Note: the PDK is modified. The flow below ran on ASAP7 with modified .lib files, in which the cells' delays, pin capacitances and power were randomly rescaled. The results are therefore not those of the original ASAP7. The other PDK files (.lef, .gds, wire RC) are unchanged.

--- src/rtl/mem_stage_pkg.sv ---
// Shared stage encodings, access-size constants and FSM states for the memory-side control.
// Helpers derive access size, natural alignment and byte-lane masks from funct3.
package mem_stage_pkg;

  localparam logic [3:0] STAGE_RESET    = 4'b0000;
  localparam logic [3:0] STAGE_FETCH    = 4'b0001;
  localparam logic [3:0] STAGE_DECODE   = 4'b0010;
  localparam logic [3:0] STAGE_EXEC_MEM = 4'b0101;
  localparam logic [3:0] STAGE_EXEC     = 4'b0100;
  localparam logic [3:0] STAGE_WB       = 4'b1000;

  localparam logic [2:0] F3_B  = 3'b000;
  localparam logic [2:0] F3_H  = 3'b001;
  localparam logic [2:0] F3_W  = 3'b010;
  localparam logic [2:0] F3_BU = 3'b100;
  localparam logic [2:0] F3_HU = 3'b101;

  typedef enum logic [1:0] {
    IDLE    = 2'd0,
    IF_PEND = 2'd1,
    LD_PEND = 2'd2
  } state_t;

  // funct3[1:0] carries the size: 00 byte, 01 half, anything else treated as word.
  function automatic logic is_misaligned(input logic [2:0] f3, input logic [1:0] off);
    case (f3[1:0])
      2'b00:   return 1'b0;
      2'b01:   return off[0];
      default: return off != 2'b00;
    endcase
  endfunction

  function automatic logic [1:0] align_off(input logic [2:0] f3, input logic [1:0] off);
    case (f3[1:0])
      2'b00:   return off;
      2'b01:   return {off[1], 1'b0};
      default: return 2'b00;
    endcase
  endfunction

  function automatic logic [3:0] lane_mask(input logic [2:0] f3, input logic [1:0] off);
    case (f3[1:0])
      2'b00:   return 4'b0001 << off;
      2'b01:   return 4'b0011 << off;
      default: return 4'b1111;
    endcase
  endfunction

endpackage

--- src/rtl/load_extend.sv ---
// Shifts a memory word down to the addressed byte lane and sign/zero-extends it by access type.
module load_extend
  import mem_stage_pkg::*;
(
  input  logic [31:0] rdata,
  input  logic [1:0]  off,
  input  logic [2:0]  funct3,
  output logic [31:0] data
);

  logic [31:0] shifted;

  always_comb begin
    shifted = rdata >> {off, 3'b000};
    case (funct3)
      F3_B:    data = {{24{shifted[7]}}, shifted[7:0]};
      F3_H:    data = {{16{shifted[15]}}, shifted[15:0]};
      F3_BU:   data = {24'h0, shifted[7:0]};
      F3_HU:   data = {16'h0, shifted[15:0]};
      default: data = shifted;
    endcase
  end

endmodule

--- src/rtl/mem_stage_ctrl.sv ---
// Drives the shared memory port for fetch and load/store, and captures instruction and load data.
// Build option MEM_MISALIGN_TRAP_EN: suppress misaligned accesses and raise a sticky misalign_err.
module mem_stage_ctrl
  import mem_stage_pkg::*;
#(
  parameter int          ADDR_W    = 32,
  parameter logic [31:0] NOP_INSTR = 32'h0000_0013
) (
  input  logic              clk,
  input  logic              rst_n,
  input  logic [3:0]        stage,
  input  logic [ADDR_W-1:0] pc,
  input  logic [ADDR_W-1:0] ls_addr,
  input  logic [31:0]       ls_wdata,
  input  logic              is_load,
  input  logic              is_store,
  input  logic [2:0]        funct3,
  output logic [ADDR_W-3:0] mem_addr,
  output logic [31:0]       mem_wdata,
  output logic [3:0]        mem_wmask,
  output logic              mem_we,
  input  logic [31:0]       mem_rdata,
  output logic [31:0]       instr,
  output logic [31:0]       load_data,
  output logic              misalign_err
);

  state_t      state_reg, state_next;
  logic [31:0] instr_reg, load_data_reg;
  logic [1:0]  off_reg;
  logic [2:0]  funct3_reg;
  logic [1:0]  ls_off, off_eff;
  logic        is_exec_mem, access_ok, store_en, load_start;
  logic [31:0] rep_wdata, ext_data;
  logic        unused_pc_bits;

  assign unused_pc_bits = ^pc[1:0];
  assign ls_off         = ls_addr[1:0];
  assign off_eff        = align_off(funct3, ls_off);
  assign is_exec_mem    = (stage == STAGE_EXEC_MEM);

`ifdef MEM_MISALIGN_TRAP_EN
  logic misaligned, misalign_err_reg;
  assign misaligned   = is_misaligned(funct3, ls_off);
  assign access_ok    = !misaligned;
  assign misalign_err = misalign_err_reg;

  always_ff @(posedge clk) begin
    if (!rst_n)
      misalign_err_reg <= 1'b0;
    else if (is_exec_mem && (is_load || is_store) && misaligned)
      misalign_err_reg <= 1'b1;
  end
`else
  assign access_ok    = 1'b1;
  assign misalign_err = 1'b0;
`endif

  // A combined load+store decode is handled purely as a store.
  assign store_en   = is_exec_mem && is_store && access_ok;
  assign load_start = is_exec_mem && is_load && !is_store && access_ok;

  genvar gi;
  generate
    for (gi = 0; gi < 4; gi++) begin : g_lane
      assign rep_wdata[8*gi +: 8] = (funct3[1:0] == 2'b00) ? ls_wdata[7:0] :
                                    (funct3[1:0] == 2'b01) ? ls_wdata[8*(gi%2) +: 8] :
                                                             ls_wdata[8*gi +: 8];
    end
  endgenerate

  load_extend u_load_extend (
    .rdata  (mem_rdata),
    .off    (off_reg),
    .funct3 (funct3_reg),
    .data   (ext_data)
  );

  always_ff @(posedge clk) begin
    if (!rst_n) state_reg <= IDLE;
    else        state_reg <= state_next;
  end

  always_comb begin
    state_next = IDLE;
    case (state_reg)
      IDLE: begin
        if (stage == STAGE_FETCH) state_next = IF_PEND;
        else if (load_start)      state_next = LD_PEND;
      end
      default: state_next = IDLE;
    endcase
  end

  always_comb begin
    mem_addr  = pc[ADDR_W-1:2];
    mem_we    = 1'b0;
    mem_wmask = 4'b0000;
    mem_wdata = 32'h0;
    if (stage == STAGE_RESET) begin
      mem_addr = '0;
    end else if (is_exec_mem) begin
      mem_addr = ls_addr[ADDR_W-1:2];
      if (store_en) begin
        mem_we    = 1'b1;
        mem_wmask = lane_mask(funct3, off_eff);
        mem_wdata = rep_wdata;
      end
    end
  end

  assign instr     = (state_reg == IF_PEND) ? mem_rdata : instr_reg;
  assign load_data = (state_reg == LD_PEND) ? ext_data  : load_data_reg;

  always_ff @(posedge clk) begin
    if (!rst_n) begin
      instr_reg     <= NOP_INSTR;
      load_data_reg <= 32'h0;
      off_reg       <= 2'b00;
      funct3_reg    <= 3'b000;
    end else begin
      if (state_reg == IF_PEND) instr_reg <= mem_rdata;
      if (state_reg == LD_PEND) load_data_reg <= ext_data;
      if (state_reg == IDLE && load_start) begin
        off_reg    <= off_eff;
        funct3_reg <= funct3;
      end
`ifdef MEM_MISALIGN_TRAP_EN
      // A suppressed load still retires, so writeback must see zero.
      if (is_exec_mem && is_load && !is_store && misaligned) load_data_reg <= 32'h0;
`endif
    end
  end

endmodule

--- config.mk ---
export PLATFORM = asap7
export DESIGN_NAME = mem_stage_ctrl
export DESIGN_NICKNAME = d
export VERILOG_FILES = /design/src/rtl/mem_stage_pkg.sv /design/src/rtl/load_extend.sv /design/src/rtl/mem_stage_ctrl.sv
export SDC_FILE = /design/constraint.sdc
export NUM_CORES = 1
export LEC_CHECK = 0
export BUFFER_PORTS_ARGS = -buffer_cell BUFx4_ASAP7_75t_R
export CAP_MARGIN = 20
export CORE_ASPECT_RATIO = 1.75
export CORE_UTILIZATION = 45
export CORNER = TC
export CTS_CLUSTER_DIAMETER = 30
export CTS_CLUSTER_SIZE = 10
export DETAILED_ROUTE_END_ITERATION = 16
export PLACE_DENSITY = 0.8
export SETUP_SLACK_MARGIN = 30.0
export SLEW_MARGIN = 25
export SYNTH_ARGS = -nofsm -noshare
export SYNTH_HDL_FRONTEND = slang
export SYNTH_HIERARCHICAL = 1
export SYNTH_MINIMUM_KEEP_SIZE = 0
export SYNTH_SLANG_ARGS = --single-unit
export TC_NLDM_LIB_FILES = /design/modified/asap7sc7p5t_AO_RVT_TT_nldm_211120.lib /design/modified/asap7sc7p5t_INVBUF_RVT_TT_nldm_220122.lib /design/modified/asap7sc7p5t_OA_RVT_TT_nldm_211120.lib /design/modified/asap7sc7p5t_SIMPLE_RVT_TT_nldm_211120.lib /design/modified/asap7sc7p5t_SEQ_RVT_TT_nldm_220123.lib
export TNS_END_PERCENT = 50
--- constraint.sdc ---
# times in ps, capacitances in fF
create_clock -name clk -period 630 [get_ports clk]
set_input_delay 31.5 -clock clk [delete_from_list [all_inputs] [get_ports clk]]
set_output_delay 31.5 -clock clk [all_outputs]
set_load 1 [all_outputs]
--- asap7_excerpts/config.mk ---
# Excerpt of asap7/config.mk
# The design's config.mk overrides what is set with ?=.
export DONT_USE_CELLS          = *x1p*_ASAP7* *xp*_ASAP7*
export DONT_USE_CELLS          += SDF* ICG*
export IO_PLACER_H             ?= M4
export IO_PLACER_V             ?= M5
export MIN_ROUTING_LAYER       ?= M2
export MIN_CLK_ROUTING_LAYER   ?= M4
export MAX_ROUTING_LAYER       ?= M7
--- asap7_excerpts/tech.lef ---
# Excerpt of asap7/lef/asap7_tech_1x_201209.lef
LAYER M2
  TYPE ROUTING ;
  DIRECTION HORIZONTAL ;
  WIDTH 0.018 ;
  PITCH 0.045 0.036 ;
END M2
LAYER M3
  TYPE ROUTING ;
  DIRECTION VERTICAL ;
  PITCH 0.036 ;
  WIDTH 0.018 ;
END M3
LAYER M4
  TYPE ROUTING ;
  DIRECTION HORIZONTAL ;
  PITCH 0.048 ;
  WIDTH 0.024 ;
END M4
LAYER M5
  TYPE ROUTING ;
  DIRECTION VERTICAL ;
  PITCH 0.048 ;
  WIDTH 0.024 ;
END M5
LAYER M6
  TYPE ROUTING ;
  DIRECTION HORIZONTAL ;
  PITCH 0.064 ;
  WIDTH 0.032 ;
END M6
LAYER M7
  TYPE ROUTING ;
  DIRECTION VERTICAL ;
  PITCH 0.064 ;
  WIDTH 0.032 ;
  TYPE ROUTING ;
  DIRECTION VERTICAL ;
END M7
# Excerpt of asap7/lef/asap7sc7p5t_28_R_1x_220121a.lef
SITE asap7sc7p5t
  CLASS CORE ;
  SIZE 0.054 BY 0.270 ;
END asap7sc7p5t
--- asap7_excerpts/setRC.tcl ---
# Excerpt of asap7/setRC.tcl
# kohm/um and fF/um, for estimates until the routed wires are extracted.
set_layer_rc -layer M2 -resistance 4.62311E-02 -capacitance 1.84542E-01
set_layer_rc -layer M3 -resistance 3.63251E-02 -capacitance 1.53955E-01
set_layer_rc -layer M4 -resistance 2.03083E-02 -capacitance 1.89434E-01
set_layer_rc -layer M5 -resistance 1.93005E-02 -capacitance 1.71593E-01
set_layer_rc -layer M6 -resistance 1.18619E-02 -capacitance 1.76146E-01
set_layer_rc -layer M7 -resistance 1.25311E-02 -capacitance 1.47030E-01
set_wire_rc -signal -resistance 3.23151E-02 -capacitance 1.73323E-01
set_wire_rc -clock -resistance 5.13971E-02 -capacitance 1.44549E-01
--- asap7_excerpts/modified/cells.lib ---
/* modified .lib (not the original values) */
/* An excerpt, not the whole library; the values are the modified ones that the flow read. Cells:
   for some kinds of gate, the type with the most total area after synthesis (run 1). It also covers
   part of the worst setup path after synthesis (run 1). Some of that path's arcs have their delay
   table, with only the index points near the path's slews and loads. Where several tables fit an
   arc's edges, the slowest sets its delay; tables that set no delay on this path are left out.
   Further tables are examples, with their first few index points only. Units and nominal
   conditions, the same in each file, are given once. Other cells, attributes and tables are
   omitted. */
/* /design/modified/asap7sc7p5t_AO_RVT_TT_nldm_211120.lib (modified) */
library (asap7sc7p5t_AO_RVT_TT_nldm_211120) {
  delay_model : table_lookup;
  capacitive_load_unit (1,ff);
  leakage_power_unit : "1pW";
  time_unit : "1ps";
  voltage_unit : "1V";
  input_threshold_pct_fall : 50;
  input_threshold_pct_rise : 50;
  nom_voltage : 0.7;
  output_threshold_pct_fall : 50;
  output_threshold_pct_rise : 50;
  slew_lower_threshold_pct_fall : 10;
  slew_lower_threshold_pct_rise : 10;
  slew_upper_threshold_pct_fall : 90;
  slew_upper_threshold_pct_rise : 90;
  lu_table_template (delay_template_7x7_x1) {
    variable_1 : input_net_transition;
    variable_2 : total_output_net_capacitance;
  }
  cell (AO21x1_ASAP7_75t_R) {
    area : 0.08748;
    leakage_power () {
      value : 112.84;
    }
    pin (Y) {
      direction : output;
      function : "(A1 * A2) + (B)";
      max_capacitance : 46.08;
    }
    pin (A1) {
      direction : input;
      capacitance : 0.489302;
      rise_capacitance : 0.489302;
      fall_capacitance : 0.481782;
    }
    pin (A2) {
      direction : input;
      capacitance : 0.501618;
      rise_capacitance : 0.501618;
      fall_capacitance : 0.501257;
    }
    pin (B) {
      direction : input;
      capacitance : 0.502249;
      rise_capacitance : 0.496769;
      fall_capacitance : 0.502249;
    }
  }
  cell (AO221x1_ASAP7_75t_R) {
    area : 0.1458;
    pin (Y) {
      direction : output;
      function : "(A1 * A2) + (B1 * B2) + (C)";
      max_capacitance : 46.08;
      timing () {
        related_pin : "A2";
        timing_sense : positive_unate;
        timing_type : combinational;
        when : "(A1 * !B1 * !B2 * !C)";
        cell_rise (delay_template_7x7_x1) {
          index_1 ("20, 40, 80");
          index_2 ("0.72, 1.44");
          values ( \
            "37.203, 41.8641", \
            "42.9412, 47.578", \
            "52.0226, 56.7998" \
          );
        }
      }
    }
    pin (A1) {
      direction : input;
      capacitance : 0.415281;
      rise_capacitance : 0.40913;
      fall_capacitance : 0.415281;
    }
    pin (A2) {
      direction : input;
      capacitance : 0.385093;
      rise_capacitance : 0.383145;
      fall_capacitance : 0.385093;
    }
    pin (B1) {
      direction : input;
      capacitance : 0.455696;
      rise_capacitance : 0.455528;
      fall_capacitance : 0.455696;
    }
    pin (B2) {
      direction : input;
      capacitance : 0.42676;
      rise_capacitance : 0.42676;
      fall_capacitance : 0.421876;
    }
    pin (C) {
      direction : input;
      capacitance : 0.423859;
      rise_capacitance : 0.418222;
      fall_capacitance : 0.423859;
    }
  }
}
/* /design/modified/asap7sc7p5t_INVBUF_RVT_TT_nldm_220122.lib (modified) */
library (asap7sc7p5t_INVBUF_RVT_TT_nldm_211120) {
  lu_table_template (delay_template_7x7_x1) {
    variable_1 : input_net_transition;
    variable_2 : total_output_net_capacitance;
  }
  cell (BUFx3_ASAP7_75t_R) {
    area : 0.08748;
    leakage_power () {
      value : 184.172;
    }
    pin (Y) {
      direction : output;
      function : "A";
      max_capacitance : 92.16;
      timing () {
        related_pin : "A";
        timing_sense : positive_unate;
        timing_type : combinational;
        cell_rise (delay_template_7x7_x1) {
          index_1 ("5, 10, 20, 40, 80");
          index_2 ("1.44, 2.88, 5.76");
          values ( \
            "26.071, 30.1631, 37.3393", \
            "29.0836, 33.1553, 40.3271", \
            "34.6788, 38.71, 45.8337", \
            "43.5661, 47.7173, 54.9602", \
            "55.5616, 59.9388, 67.2488" \
          );
        }
      }
    }
    pin (A) {
      direction : input;
      capacitance : 0.554039;
      rise_capacitance : 0.554039;
      fall_capacitance : 0.554018;
    }
  }
  cell (INVx1_ASAP7_75t_R) {
    area : 0.04374;
    leakage_power () {
      value : 77.2498;
    }
    pin (Y) {
      direction : output;
      function : "!A";
      max_capacitance : 46.08;
    }
    pin (A) {
      direction : input;
      capacitance : 0.613729;
      rise_capacitance : 0.613729;
      fall_capacitance : 0.613451;
    }
  }
  cell (INVx2_ASAP7_75t_R) {
    area : 0.05832;
    pin (Y) {
      direction : output;
      function : "!A";
      max_capacitance : 92.16;
      timing () {
        related_pin : "A";
        timing_sense : negative_unate;
        timing_type : combinational;
        cell_rise (delay_template_7x7_x1) {
          index_1 ("20, 40, 80");
          index_2 ("2.88, 5.76, 11.52");
          values ( \
            "27.1191, 38.0283, 58.7666", \
            "36.7528, 50.8945, 72.4684", \
            "49.854, 69.7235, 98.5803" \
          );
        }
      }
    }
    pin (A) {
      direction : input;
      capacitance : 1.18088;
      rise_capacitance : 1.18088;
      fall_capacitance : 1.17969;
    }
  }
}
/* /design/modified/asap7sc7p5t_OA_RVT_TT_nldm_211120.lib (modified) */
library (asap7sc7p5t_OA_RVT_TT_nldm_211120) {
  lu_table_template (delay_template_7x7_x1) {
    variable_1 : input_net_transition;
    variable_2 : total_output_net_capacitance;
  }
  power_lut_template (power_template_7x7_x1) {
    variable_1 : input_transition_time;
    variable_2 : total_output_net_capacitance;
  }
  cell (OA21x2_ASAP7_75t_R) {
    area : 0.10206;
    leakage_power () {
      value : 188.491;
    }
    pin (Y) {
      direction : output;
      function : "(A1 * B) + (A2 * B)";
      max_capacitance : 92.16;
      timing () {
        related_pin : "A1";
        timing_sense : positive_unate;
        timing_type : combinational;
        cell_rise (delay_template_7x7_x1) {
          index_1 ("5, 10");
          index_2 ("1.44, 2.88, 5.76");
          values ( \
            "21.0349, 24.7127, 31.0961", \
            "22.5516, 26.2269, 32.6024" \
          );
        }
      }
      internal_power () {
        related_pin : "B";
        when : "(!A1 * A2)";
        rise_power (power_template_7x7_x1) {
          index_1 ("5, 10, 20");
          index_2 ("1.44, 2.88, 5.76");
          values ( \
            "0.161334, 0.16913, 0.177041", \
            "0.157895, 0.165456, 0.173568", \
            "0.154008, 0.157508, 0.166319" \
          );
        }
      }
    }
    pin (A1) {
      direction : input;
      capacitance : 0.576871;
      rise_capacitance : 0.569031;
      fall_capacitance : 0.576871;
    }
    pin (A2) {
      direction : input;
      capacitance : 0.608287;
      rise_capacitance : 0.607281;
      fall_capacitance : 0.608287;
    }
    pin (B) {
      direction : input;
      capacitance : 0.59556;
      rise_capacitance : 0.59556;
      fall_capacitance : 0.587715;
    }
  }
}
/* /design/modified/asap7sc7p5t_SIMPLE_RVT_TT_nldm_211120.lib (modified) */
library (asap7sc7p5t_SIMPLE_RVT_TT_nldm_211120) {
  lu_table_template (delay_template_7x7_x1) {
    variable_1 : input_net_transition;
    variable_2 : total_output_net_capacitance;
  }
  power_lut_template (power_template_7x7_x1) {
    variable_1 : input_transition_time;
    variable_2 : total_output_net_capacitance;
  }
  cell (AND2x2_ASAP7_75t_R) {
    area : 0.08748;
    leakage_power () {
      value : 122.825;
    }
    pin (Y) {
      direction : output;
      function : "(A * B)";
      max_capacitance : 92.16;
      internal_power () {
        related_pin : "B";
        rise_power (power_template_7x7_x1) {
          index_1 ("5, 10");
          index_2 ("1.44, 2.88, 5.76");
          values ( \
            "0.192607, 0.201326, 0.210255", \
            "0.188887, 0.197511, 0.206644" \
          );
        }
      }
    }
    pin (A) {
      direction : input;
      capacitance : 0.45916;
      rise_capacitance : 0.45916;
      fall_capacitance : 0.446598;
    }
    pin (B) {
      direction : input;
      capacitance : 0.500006;
      rise_capacitance : 0.499724;
      fall_capacitance : 0.500006;
    }
  }
  cell (AND3x1_ASAP7_75t_R) {
    area : 0.08748;
    pin (Y) {
      direction : output;
      function : "(A * B * C)";
      max_capacitance : 46.08;
      timing () {
        related_pin : "B";
        timing_sense : positive_unate;
        timing_type : combinational;
        cell_rise (delay_template_7x7_x1) {
          index_1 ("40, 80");
          index_2 ("0.72, 1.44, 2.88");
          values ( \
            "53.5528, 60.3586, 71.9374", \
            "63.8844, 70.7359, 82.5321" \
          );
        }
      }
    }
    pin (A) {
      direction : input;
      capacitance : 0.560267;
      rise_capacitance : 0.559647;
      fall_capacitance : 0.560267;
    }
    pin (B) {
      direction : input;
      capacitance : 0.525364;
      rise_capacitance : 0.525364;
      fall_capacitance : 0.514046;
    }
    pin (C) {
      direction : input;
      capacitance : 0.524675;
      rise_capacitance : 0.524675;
      fall_capacitance : 0.512313;
    }
  }
  cell (NAND2x1_ASAP7_75t_R) {
    area : 0.08748;
    leakage_power () {
      value : 96.7096;
    }
    pin (Y) {
      direction : output;
      function : "(!A) + (!B)";
      max_capacitance : 46.08;
      timing () {
        related_pin : "A";
        timing_sense : negative_unate;
        timing_type : combinational;
        cell_rise (delay_template_7x7_x1) {
          index_1 ("5, 10");
          index_2 ("0.72, 1.44");
          values ( \
            "14.0091, 18.0108", \
            "16.3249, 20.4579" \
          );
        }
      }
    }
    pin (A) {
      direction : input;
      capacitance : 1.19812;
      rise_capacitance : 1.19812;
      fall_capacitance : 1.1543;
    }
    pin (B) {
      direction : input;
      capacitance : 1.1983;
      rise_capacitance : 1.1965;
      fall_capacitance : 1.1983;
    }
  }
  cell (NOR2x1_ASAP7_75t_R) {
    area : 0.08748;
    leakage_power () {
      value : 116.529;
    }
    pin (Y) {
      direction : output;
      function : "(!A * !B)";
      max_capacitance : 46.08;
      timing () {
        related_pin : "A";
        timing_sense : negative_unate;
        timing_type : combinational;
        cell_rise (delay_template_7x7_x1) {
          index_1 ("5, 10");
          index_2 ("0.72, 1.44, 2.88");
          values ( \
            "11.965, 15.582, 22.7076", \
            "13.9035, 17.549, 24.7116" \
          );
        }
      }
    }
    pin (A) {
      direction : input;
      capacitance : 0.841142;
      rise_capacitance : 0.809544;
      fall_capacitance : 0.841142;
    }
    pin (B) {
      direction : input;
      capacitance : 0.854431;
      rise_capacitance : 0.854431;
      fall_capacitance : 0.852356;
    }
  }
  cell (OR2x2_ASAP7_75t_R) {
    area : 0.08748;
    leakage_power () {
      value : 127.658;
    }
    pin (Y) {
      direction : output;
      function : "(A) + (B)";
      max_capacitance : 92.16;
      timing () {
        related_pin : "B";
        timing_sense : positive_unate;
        timing_type : combinational;
        cell_rise (delay_template_7x7_x1) {
          index_1 ("10, 20, 40");
          index_2 ("1.44, 2.88, 5.76");
          values ( \
            "23.6942, 27.8767, 35.2328", \
            "27.7481, 31.8205, 39.1558", \
            "34.4933, 38.6527, 46.0632" \
          );
        }
      }
    }
    pin (A) {
      direction : input;
      capacitance : 0.410441;
      rise_capacitance : 0.401321;
      fall_capacitance : 0.410441;
    }
    pin (B) {
      direction : input;
      capacitance : 0.421819;
      rise_capacitance : 0.421819;
      fall_capacitance : 0.420843;
    }
  }
  cell (TIELOx1_ASAP7_75t_R) {
    area : 0.04374;
    leakage_power () {
      value : 1.29136;
    }
    pin (L) {
      direction : output;
      function : "0";
    }
  }
}
/* /design/modified/asap7sc7p5t_SEQ_RVT_TT_nldm_220123.lib (modified) */
library (asap7sc7p5t_SEQ_RVT_TT_nldm_220123) {
  lu_table_template (delay_template_7x7) {
    variable_1 : input_net_transition;
    variable_2 : total_output_net_capacitance;
  }
  power_lut_template (passive_power_template_7x1) {
    variable_1 : input_transition_time;
  }
  cell (DFFHQNx1_ASAP7_75t_R) {
    area : 0.2916;
    leakage_power () {
      value : 294.063;
    }
    pin (QN) {
      direction : output;
      function : "IQN";
      max_capacitance : 46.08;
      timing () {
        related_pin : "CLK";
        timing_sense : non_unate;
        timing_type : rising_edge;
        cell_rise (delay_template_7x7) {
          index_1 ("5, 10, 20");
          index_2 ("0.72, 1.44, 2.88");
          values ( \
            "86.2695, 95.2356, 109.839", \
            "89.4448, 98.421, 113.027", \
            "95.4401, 104.419, 119.023" \
          );
        }
      }
    }
    pin (CLK) {
      direction : input;
      capacitance : 0.50322;
      rise_capacitance : 0.502935;
      fall_capacitance : 0.50322;
      internal_power () {
        when : "(!D * !QN)";
        fall_power (passive_power_template_7x1) {
          index_1 ("5, 10");
          values ( \
            "0.350041, 0.347947" \
          );
        }
      }
    }
    pin (D) {
      direction : input;
      capacitance : 0.592351;
      rise_capacitance : 0.592351;
      fall_capacitance : 0.589048;
    }
    ff (IQN,IQNN) {
      clocked_on : "CLK";
      next_state : "!D";
    }
  }
}
# results with the modified .lib
### The excerpt's cells in the synthesized netlist (run 1)

Cells by type:

| library cell | number | area (um^2) |
|---|---|---|
| DFFHQNx1 | 71 | 20.704 |
| AND2x2 | 142 | 12.422 |
| OA21x2 | 95 | 9.696 |
| AND3x1 | 78 | 6.823 |
| OR2x2 | 75 | 6.561 |
| AO21x1 | 72 | 6.299 |
| NOR2x1 | 68 | 5.949 |
| BUFx3 | 62 | 5.424 |
| AO221x1 | 17 | 2.479 |
| INVx1 | 14 | 0.612 |
| NAND2x1 | 2 | 0.175 |
| INVx2 | 2 | 0.117 |
| TIELOx1 | 1 | 0.044 |
| other types (14) | 113 | 12.495 |
| total | 812 | 89.798 |

### Worst setup path after synthesis (run 1), arc by arc

OpenSTA, ideal clock, no wires.

| launch | value |
|---|---|
| kind | register to output |
| launch clock arrival | 0.0 ps |

Arc by arc:

| library cell | pins | edge in and out | input slew (ps) | output load (fF) | arc delay (ps) | output arrival (ps) |
|---|---|---|---|---|---|---|
| DFFHQNx1 | CLK->QN | rise->rise | 0.0 | 1.11 | 88.0 | 88.0 |
| INVx1 | A->Y | rise->fall | 39.8 | 4.33 | 54.5 | 142.5 |
| INVx2 | A->Y | fall->rise | 66.3 | 3.98 | 52.2 | 194.7 |
| AND3x1 | B->Y | rise->rise | 60.8 | 0.50 | 56.8 | 251.5 |
| AO21x1 | B->Y | rise->rise | 21.4 | 3.24 | 36.7 | 288.2 |
| BUFx3 | A->Y | rise->rise | 41.4 | 4.06 | 51.1 | 339.3 |
| AO221x1 | A2->Y | rise->rise | 29.0 | 0.55 | 38.7 | 378.0 |
| BUFx3 | A->Y | rise->rise | 16.6 | 0.52 | 30.2 | 408.3 |
| AND3x1 | C->Y | rise->rise | 11.0 | 1.03 | 46.1 | 454.4 |
| OR2x2 | B->Y | rise->rise | 28.3 | 0.55 | 28.0 | 482.4 |
| BUFx3 | A->Y | rise->rise | 9.5 | 1.00 | 27.5 | 509.9 |

| end of the path | value |
|---|---|
| arrival | 509.9 ps |
| required time | 598.5 ps |
| setup slack | 88.6 ps |

# results with the modified .lib
==> results.yml, run 1 <==
outcome:
  status: "finished, final reports clean"
timing:
  drv_slew: 0
  setup_viol: 0
  grt_setup_unrepaired: "true"
  slew-limit-headroom_pct: 28.5
  tns_ps: 0
  period_share_pct: 98.0
  finClkSkew_ps: 8.80
  max_freq_ghz: 1.62
  worst_pin_slew_ps: 229
  hold_violations: 0
  setup_slack_ps: 12.3
  period_minus_slack_ps: 618
  hold_ws_ps: 7.97
grt:
  grt_usage_pct: 11.0
  grt_pass1_vias: 7468
  grt-ovfl-total: 0
  grt_pass1_wl_mm: 3.75
  grt_max_degree: 68
final_layout:
  syn_to_final_growth_pct: 28.6
  drive_above_1_share_pct: 68.1
  nets: 1157
  stdcell_count: 1158
  nFillCells: 1039
  n_antenna_cell: 0
  postLayoutCoreUtil_pct: 59.1
power:
  p_leak_uw: 0.135
  ir_drop_v: 0.00152
  power_density_mw_per_mm2: 2280
cts:
  clock-sinks: 71
  htree_levels: 3
  cts_tree: "built"
  clk_pin_slew_ps: 44
  cts_buffer_depth: 2
  cts-root-buf: "BUFx4"
  tritoncts.num_buffers: 9
  worstSkewPairLatency_ps: 115
drt:
  vias: 7659
  first_iter_violations: 240
  drt_wl_total_mm: 2.41
  wl_per_cell_um: 2.08
  vias_per_cell: 6.61
  drtPass1Iterations: 4
  ant_nets: 0
  drc: 0
yosys:
  yosysWarnings: 33
  ys_ff_latch: 71
  netlist_instances: 812
  seq_area_frac_synth_pct: 23.1
  synthesis.nets: 951
  syn_avg_cell_area_um2: 0.111
  ys_types: 27
  netlist_area_um2: 89.8
worst_setup_path:
  slowest_stage: "DFFHQNx1"
  r2r-start: "off_reg[1]"
  critPathCaptureType: "output pin"
  crit_family: "buffers and inverters"
  max_stage_delay_ps: 118
  cp_data_arrival_time_ps: 586
  cp.required_ps: 599
  critPathLaunch: "off_reg[1]"
  crit_path_start_kind: "flip-flop"
  critPathBufInv: 4
  path_cells: "INVx2, INVx3, BUFx12f, AND3x1, AO21x1, AO21x1, AND3x1, OR2x2, BUFx4"
  critical_path.max_fanout: 21
  crit_type: "reg -> out"
floorplanning:
  fp-row-count: 68
  ios: 271
  start_util_pct: 46.0
  die_w_um: 12.7
  core_area_um2: 195
  fp.dieArea_um2: 262
  die_y_um: 20.7
placed_design:
  dp_slack_ps: 89.9
  placed_cells: 1087
  port_buffers: 267
  hpwl_mm: 1.88
  place_congestion: 0.591
min_path:
  hp-start: "mem_rdata[3]"
  holdCritPathClass: "in -> reg"
run:
  maxCapViolCount: 0
cell usage after synthesis (all sizes together):
library cell / n / area share [%]
AND2: 144 / 14
AND3: 79 / 7.7
AND4: 3 / 0.34
AO21: 72 / 7.0
AO221: 17 / 2.8
AO32: 1 / 0.15
AOI21: 2 / 0.26
BUF: 140 / 16
DFFHQN: 71 / 23
INV: 18 / 1.1
NAND2: 2 / 0.19
NOR2: 68 / 6.6
OA21: 95 / 11
OA211: 13 / 1.7
OR2: 75 / 7.3
OR3: 8 / 0.78
OR4: 3 / 0.34
TIELO: 1 / 0.049
layout by cell type, fill, tap and decap left out, drive strengths merged:
cell type,synthesis,final
BUF,140,343
INV,18,22
AO32,1,4
OR2,75,75
NAND2,2,2
OA21,95,95
AND2,144,144
TIELO,1,1
DFFHQN,71,71
OA211,13,13
AND4,3,3
AO21,72,72
AND3,79,79
NOR2,68,68
OR4,3,3
AO221,17,17
OR3,8,8
AOI21,2,2
area by class of cell:
type                       instances  area, µm²  share of cell area, %
tap                              136       3.97                   3.43
tie                                1     0.0437                 0.0379
clock inverter                     4      0.365                  0.316
multi-input combinational        585       54.5                   47.2
sequential                        71       20.7                   18.0
timing repair buffer             332       33.4                   28.9
clock buffer                      11       1.39                   1.20
inverter                          18       1.08                  0.934
metrics by stage:
step                      power (µW)  instance area (µm²)
after global placement           167                  108
final                            264                  115
after floorplan                  135                 89.8
after global routing             272                  115
after CTS                        264                  115
after detailed placement         168                  108
final timing paths:
| check | cells past startpoint | endpoint | slack [ps] |
|---|---|---|---|
| setup / recovery | 9 | load_data[9] | 12 |
| hold reg to reg | 2 | load_data_reg[12] | 111 |
| setup reg to reg | 8 | load_data_reg[21] | 139 |
| hold / removal | 4 | instr_reg[3] | 8 |
per-layer routing:
layer | global-route usage [%] | up-vias | wire length (µm)
M5 | 5.39 | 0 | 190
M4 | 5.36 | 176 | 282
M7 | 0 | - | 0
M6 | 0 | 0 | 0
M2 | 20.0 | 3880 | 755
M1 | - | 3050 | -
M3 | 22.9 | 553 | 1180
what timing repair did:
action | 4_1_cts | 5_1_grt
pin swaps | 5 | 0
setup buffers | 9 | 0
setup endpoints to repair | 32 | 32
cloned | 4 | 0
hold buffers | 42 | 1
endpoints found under the hold margin | 36 | 1
gates resized for setup | 48 | 0
cells by family after synthesis:
kind of cell | share of synthesized area (%)
simple gates | 37.5
compound gates | 22.7
buf+inv | 16.8
flops | 23.1
other cells | 0.0487
worst reg2reg max path: stages, from the launching register on:
cell and delay, ps:
DFFHQNx1 118, INVx2 41, INVx3 44, AO21x2 51
AO21x2 56, AO221x1 50, AND3x1 53, BUFx3 41
OA21x2 21
power breakdown:
group | switching (µW) | internal, µW
registers | 0.505 | 81.6
clock network | 51.8 | 42.6
logic | 30.9 | 56.1
total | 83.2 | 180
(Power assumes the default switching activity.)
==> run 2, diff against run 1 <==
--- a/config.mk
+++ b/config.mk
@@ -18,8 +18,6 @@
 export SLEW_MARGIN = 25
 export SYNTH_ARGS = -nofsm -noshare
 export SYNTH_HDL_FRONTEND = slang
-export SYNTH_HIERARCHICAL = 1
-export SYNTH_MINIMUM_KEEP_SIZE = 0
 export SYNTH_SLANG_ARGS = --single-unit
 export TC_NLDM_LIB_FILES = /design/modified/asap7sc7p5t_AO_RVT_TT_nldm_211120.lib /design/modified/asap7sc7p5t_INVBUF_RVT_TT_nldm_220122.lib /design/modified/asap7sc7p5t_OA_RVT_TT_nldm_211120.lib /design/modified/asap7sc7p5t_SIMPLE_RVT_TT_nldm_211120.lib /design/modified/asap7sc7p5t_SEQ_RVT_TT_nldm_220123.lib
 export TNS_END_PERCENT = 50
# results with the modified .lib
==> run 2 against run 1 <==
Net effect: clock skew down 1.3 ps; clock power down 4.0%; global-route usage up 0.58 points; total power up 0.88%; critical path depth down 3; non-clock buffer count up 12; synthesized cell count down 9.7%; maximum frequency up 5.1%; sequential power up 0.7%; critical endpoint is now load_data[12]; highest routed layer unchanged.
==> results.yml, run 2 <==
drt:
  ant_nets: 0
  drc: 0
  highest_layer: "M5"
  wl_per_cell_um: 2.23
  drtPass1Iterations: 3
  m2_length_um: 768
  vias: 7782
  wl_m4_um: 314
  m3WireLength_mm: 1.31
  drt_wl_total_mm: 2.53
  vias_per_cell: 6.85
  first_iter_violations: 221
timing:
  period_share_pct: 93.3
  worst_pin_slew_ps: 218
  grt_setup_unrepaired: "true"
  max_freq_ghz: 1.70
  drv_slew: 0
  finClkSkew_ps: 7.51
  tns_ps: 0
  setup_viol: 0
  period_minus_slack_ps: 588
  slew-limit-headroom_pct: 31.7
  hold_violations: 0
run:
  maxCapViolCount: 0
yosys:
  async_reset_ff_share_pct: 0
  synth_area_leader_cell: "DFFHQNx1"
  synth_flop_cell: "DFFHQNx1"
  ys_ff_latch: 71
  ys_types: 37
  synthesis.nets: 872
  yosys.area.top_type_share_pct: 23.5
  synth_most_common_cell: "AND2x2"
  yosysWarnings: 1
  netlist_instances: 733
  seq_area_frac_synth_pct: 23.5
  synth_commonest_cells: "AND2x2, DFFHQNx1, BUFx2"
  syn_avg_cell_area_um2: 0.120
  netlist_area_um2: 88.3
  ys_top_cells_by_area: "DFFHQNx1, AND2x2, OA31x2, OA21x2, AO21x1"
worst_setup_path:
  crit_path_start_kind: "flip-flop"
  endpoint: "load_data[12]"
  r2r_setup_slack_ps: 134
  cp.required_ps: 599
  critical_path.max_fanout: 7
  rr_worst_depth: 4
  critPathCaptureType: "output pin"
  crit-reg2reg-capture: "load_data_reg[31]"
  critPathLaunch: "off_reg[1]"
  cp_data_arrival_time_ps: 556
  crit_type: "reg -> out"
  r2r-start: "funct3_reg[2]"
floorplanning:
  fp-row-count: 68
  core_area_um2: 193
  fp.dieArea_um2: 258
  ios: 271
  die_w_um: 12.6
  die_y_um: 20.5
  start_util_pct: 45.7
final_layout:
  drive_above_1_share_pct: 67.6
  nets: 1135
  syn_to_final_growth_pct: 35.8
  n_antenna_cell: 0
  final_cell_mix: "BUFx4, AND2x2, DFFHQNx1"
  layout_commonest_cell: "BUFx4"
power:
  seq_power_share_pct: 31.1
  switching_share_pct: 33.0
  switchingPower_uw: 87.7
  power_density_mw_per_mm2: 2220
  p_comb_share_pct: 34.8
  clockPowerShare_pct: 34.1
  p_leak_uw: 0.131
  p_int_uw: 178
  ir_drop_v: 0.00131
  p_total_uw: 266
cts:
  clk_pin_slew_ps: 43
  cts-root-buf: "BUFx4"
  cts_buffer_depth: 2
  htree_levels: 3
  clock-sinks: 71
  tritoncts.num_buffers: 9
  worstSkewPairLatency_ps: 114
  cts_tree: "built"
placed_design:
  port_buffers: 267
  hpwl_mm: 1.95
  place_congestion: 0.612
grt:
  grt_usage_pct: 11.6
  grt_pass1_vias: 7471
  grt_pass1_wl_mm: 3.88
  grt-ovfl-total: 0
  grt_max_degree: 43
outcome:
  status: "finished, final reports clean"
min_path:
  holdCritPathClass: "in -> reg"
  whs_path_depth: 4
==> run 2: changes by cell type after synthesis, moves of 13 or more <==
| cell | previous run | this run |
|---|---|---|
| OA21x2 | 95 | 62 |
| OA31x2 | 0 | 34 |
| AND2x2 | 142 | 129 |
| AOI21x1 | 2 | 24 |
| NAND2x1 | 2 | 34 |
| BUFx6f | 37 | 6 |
| BUFx2 | 38 | 63 |
| NOR2x1 | 68 | 36 |
| OR2x2 | 75 | 44 |
| AND3x1 | 78 | 58 |
| BUFx3 | 62 | 18 |
==> run 2: layer usage <==
metal | track usage (%) | vias up
M1 | - | 3028
M2 | 20.8 | 4053
M3 | 24.8 | 551
M4 | 6.06 | 150
M5 | 4.63 | 0
M6 | 0 | 0
M7 | 0 | -
==> run 2: metrics by stage <==
| step | hold WS (ps) | std cells | utilization, % | worst slack, ps | instance area (µm²) |
|---|---|---|---|---|---|
| after floorplan | 43.9 | 733 | - | 210 | 88.3 |
| after global placement | 87.3 | 1053 | 58.0 | 104 | 112 |
| final | 7.45 | 1136 | 62.0 | 42.3 | 120 |
| after global routing | 1.77 | 1136 | 62.0 | 20.8 | 120 |
| after detailed placement | 87.2 | 1055 | 58.1 | 98.2 | 112 |
| after CTS | 2.29 | 1123 | 61.2 | 15.5 | 118 |
==> run 2: worst max-delay path: stages (launching register included) <==
cell,delay [ps]
DFFHQNx2,154
INVx3,51
BUFx6f,51
AO21x1,32
AO221x1,46
AND3x1,54
BUFx4,51
==> run 2: cell families (layout without fill, tap and decap cells) <==
logic type,after synthesis,in the layout,synth area share (%)
AOI/OAI and AO/OA,233,237,33.8
buffers and inverters,109,372,10.6
DFF,71,71,23.5
other,1,1,0.0495
and+or+nand+nor,319,319,32.1
==> run 2: power groups by stage <==
stage | logic, µW | registers [µW] | clock network (µW)
after floorplan | 48.6 | 86.4 | 0
after global placement | 85.8 | 86.6 | 0
after detailed placement | 86.4 | 86.6 | 0
after CTS | 91.7 | 82.7 | 90.5
after global routing | 96.2 | 82.8 | 94.6
final | 92.6 | 82.7 | 90.6
==> run 2: what timing repair did <==
| action | in CTS | in global routing |
|---|---|---|
| endpoints found under the setup margin | 61 | 61 |
| gates cloned | 3 | 2 |
| hold buffers | 44 | 1 |
| pin swaps | 0 | 4 |
| resized for setup | 5 | 18 |
| hold endpoints to repair | 56 | 2 |
| setup buffers | 6 | 10 |
==> run 2: how the worst min path moves through the flow <==
| stage | slack [ps] | startpoint | end |
|---|---|---|---|
| after floorplan | 44 | funct3[2] | funct3_reg[2] |
| after global placement | 87 | funct3[2] | funct3_reg[2] |
| after detailed placement | 87 | funct3[2] | funct3_reg[2] |
| after CTS | 2 | rst_n | instr_reg[4] |
| after global routing | 2 | mem_rdata[14] | instr_reg[14] |
| final | 7 | mem_rdata[3] | instr_reg[3] |
==> run 2: layout make-up <==
| type | count | area (µm²) |
|---|---|---|
| fillers | 980 | 73.5 |
| tie cells | 1 | 0.0437 |
| well taps | 136 | 3.97 |
| inverters | 13 | 0.700 |
| clock buffers | 10 | 1.24 |
| repair buffers | 344 | 34.1 |
| clock inverters | 5 | 0.408 |
| multi-input cells | 556 | 58.7 |
| flip-flops and latches | 71 | 20.8 |
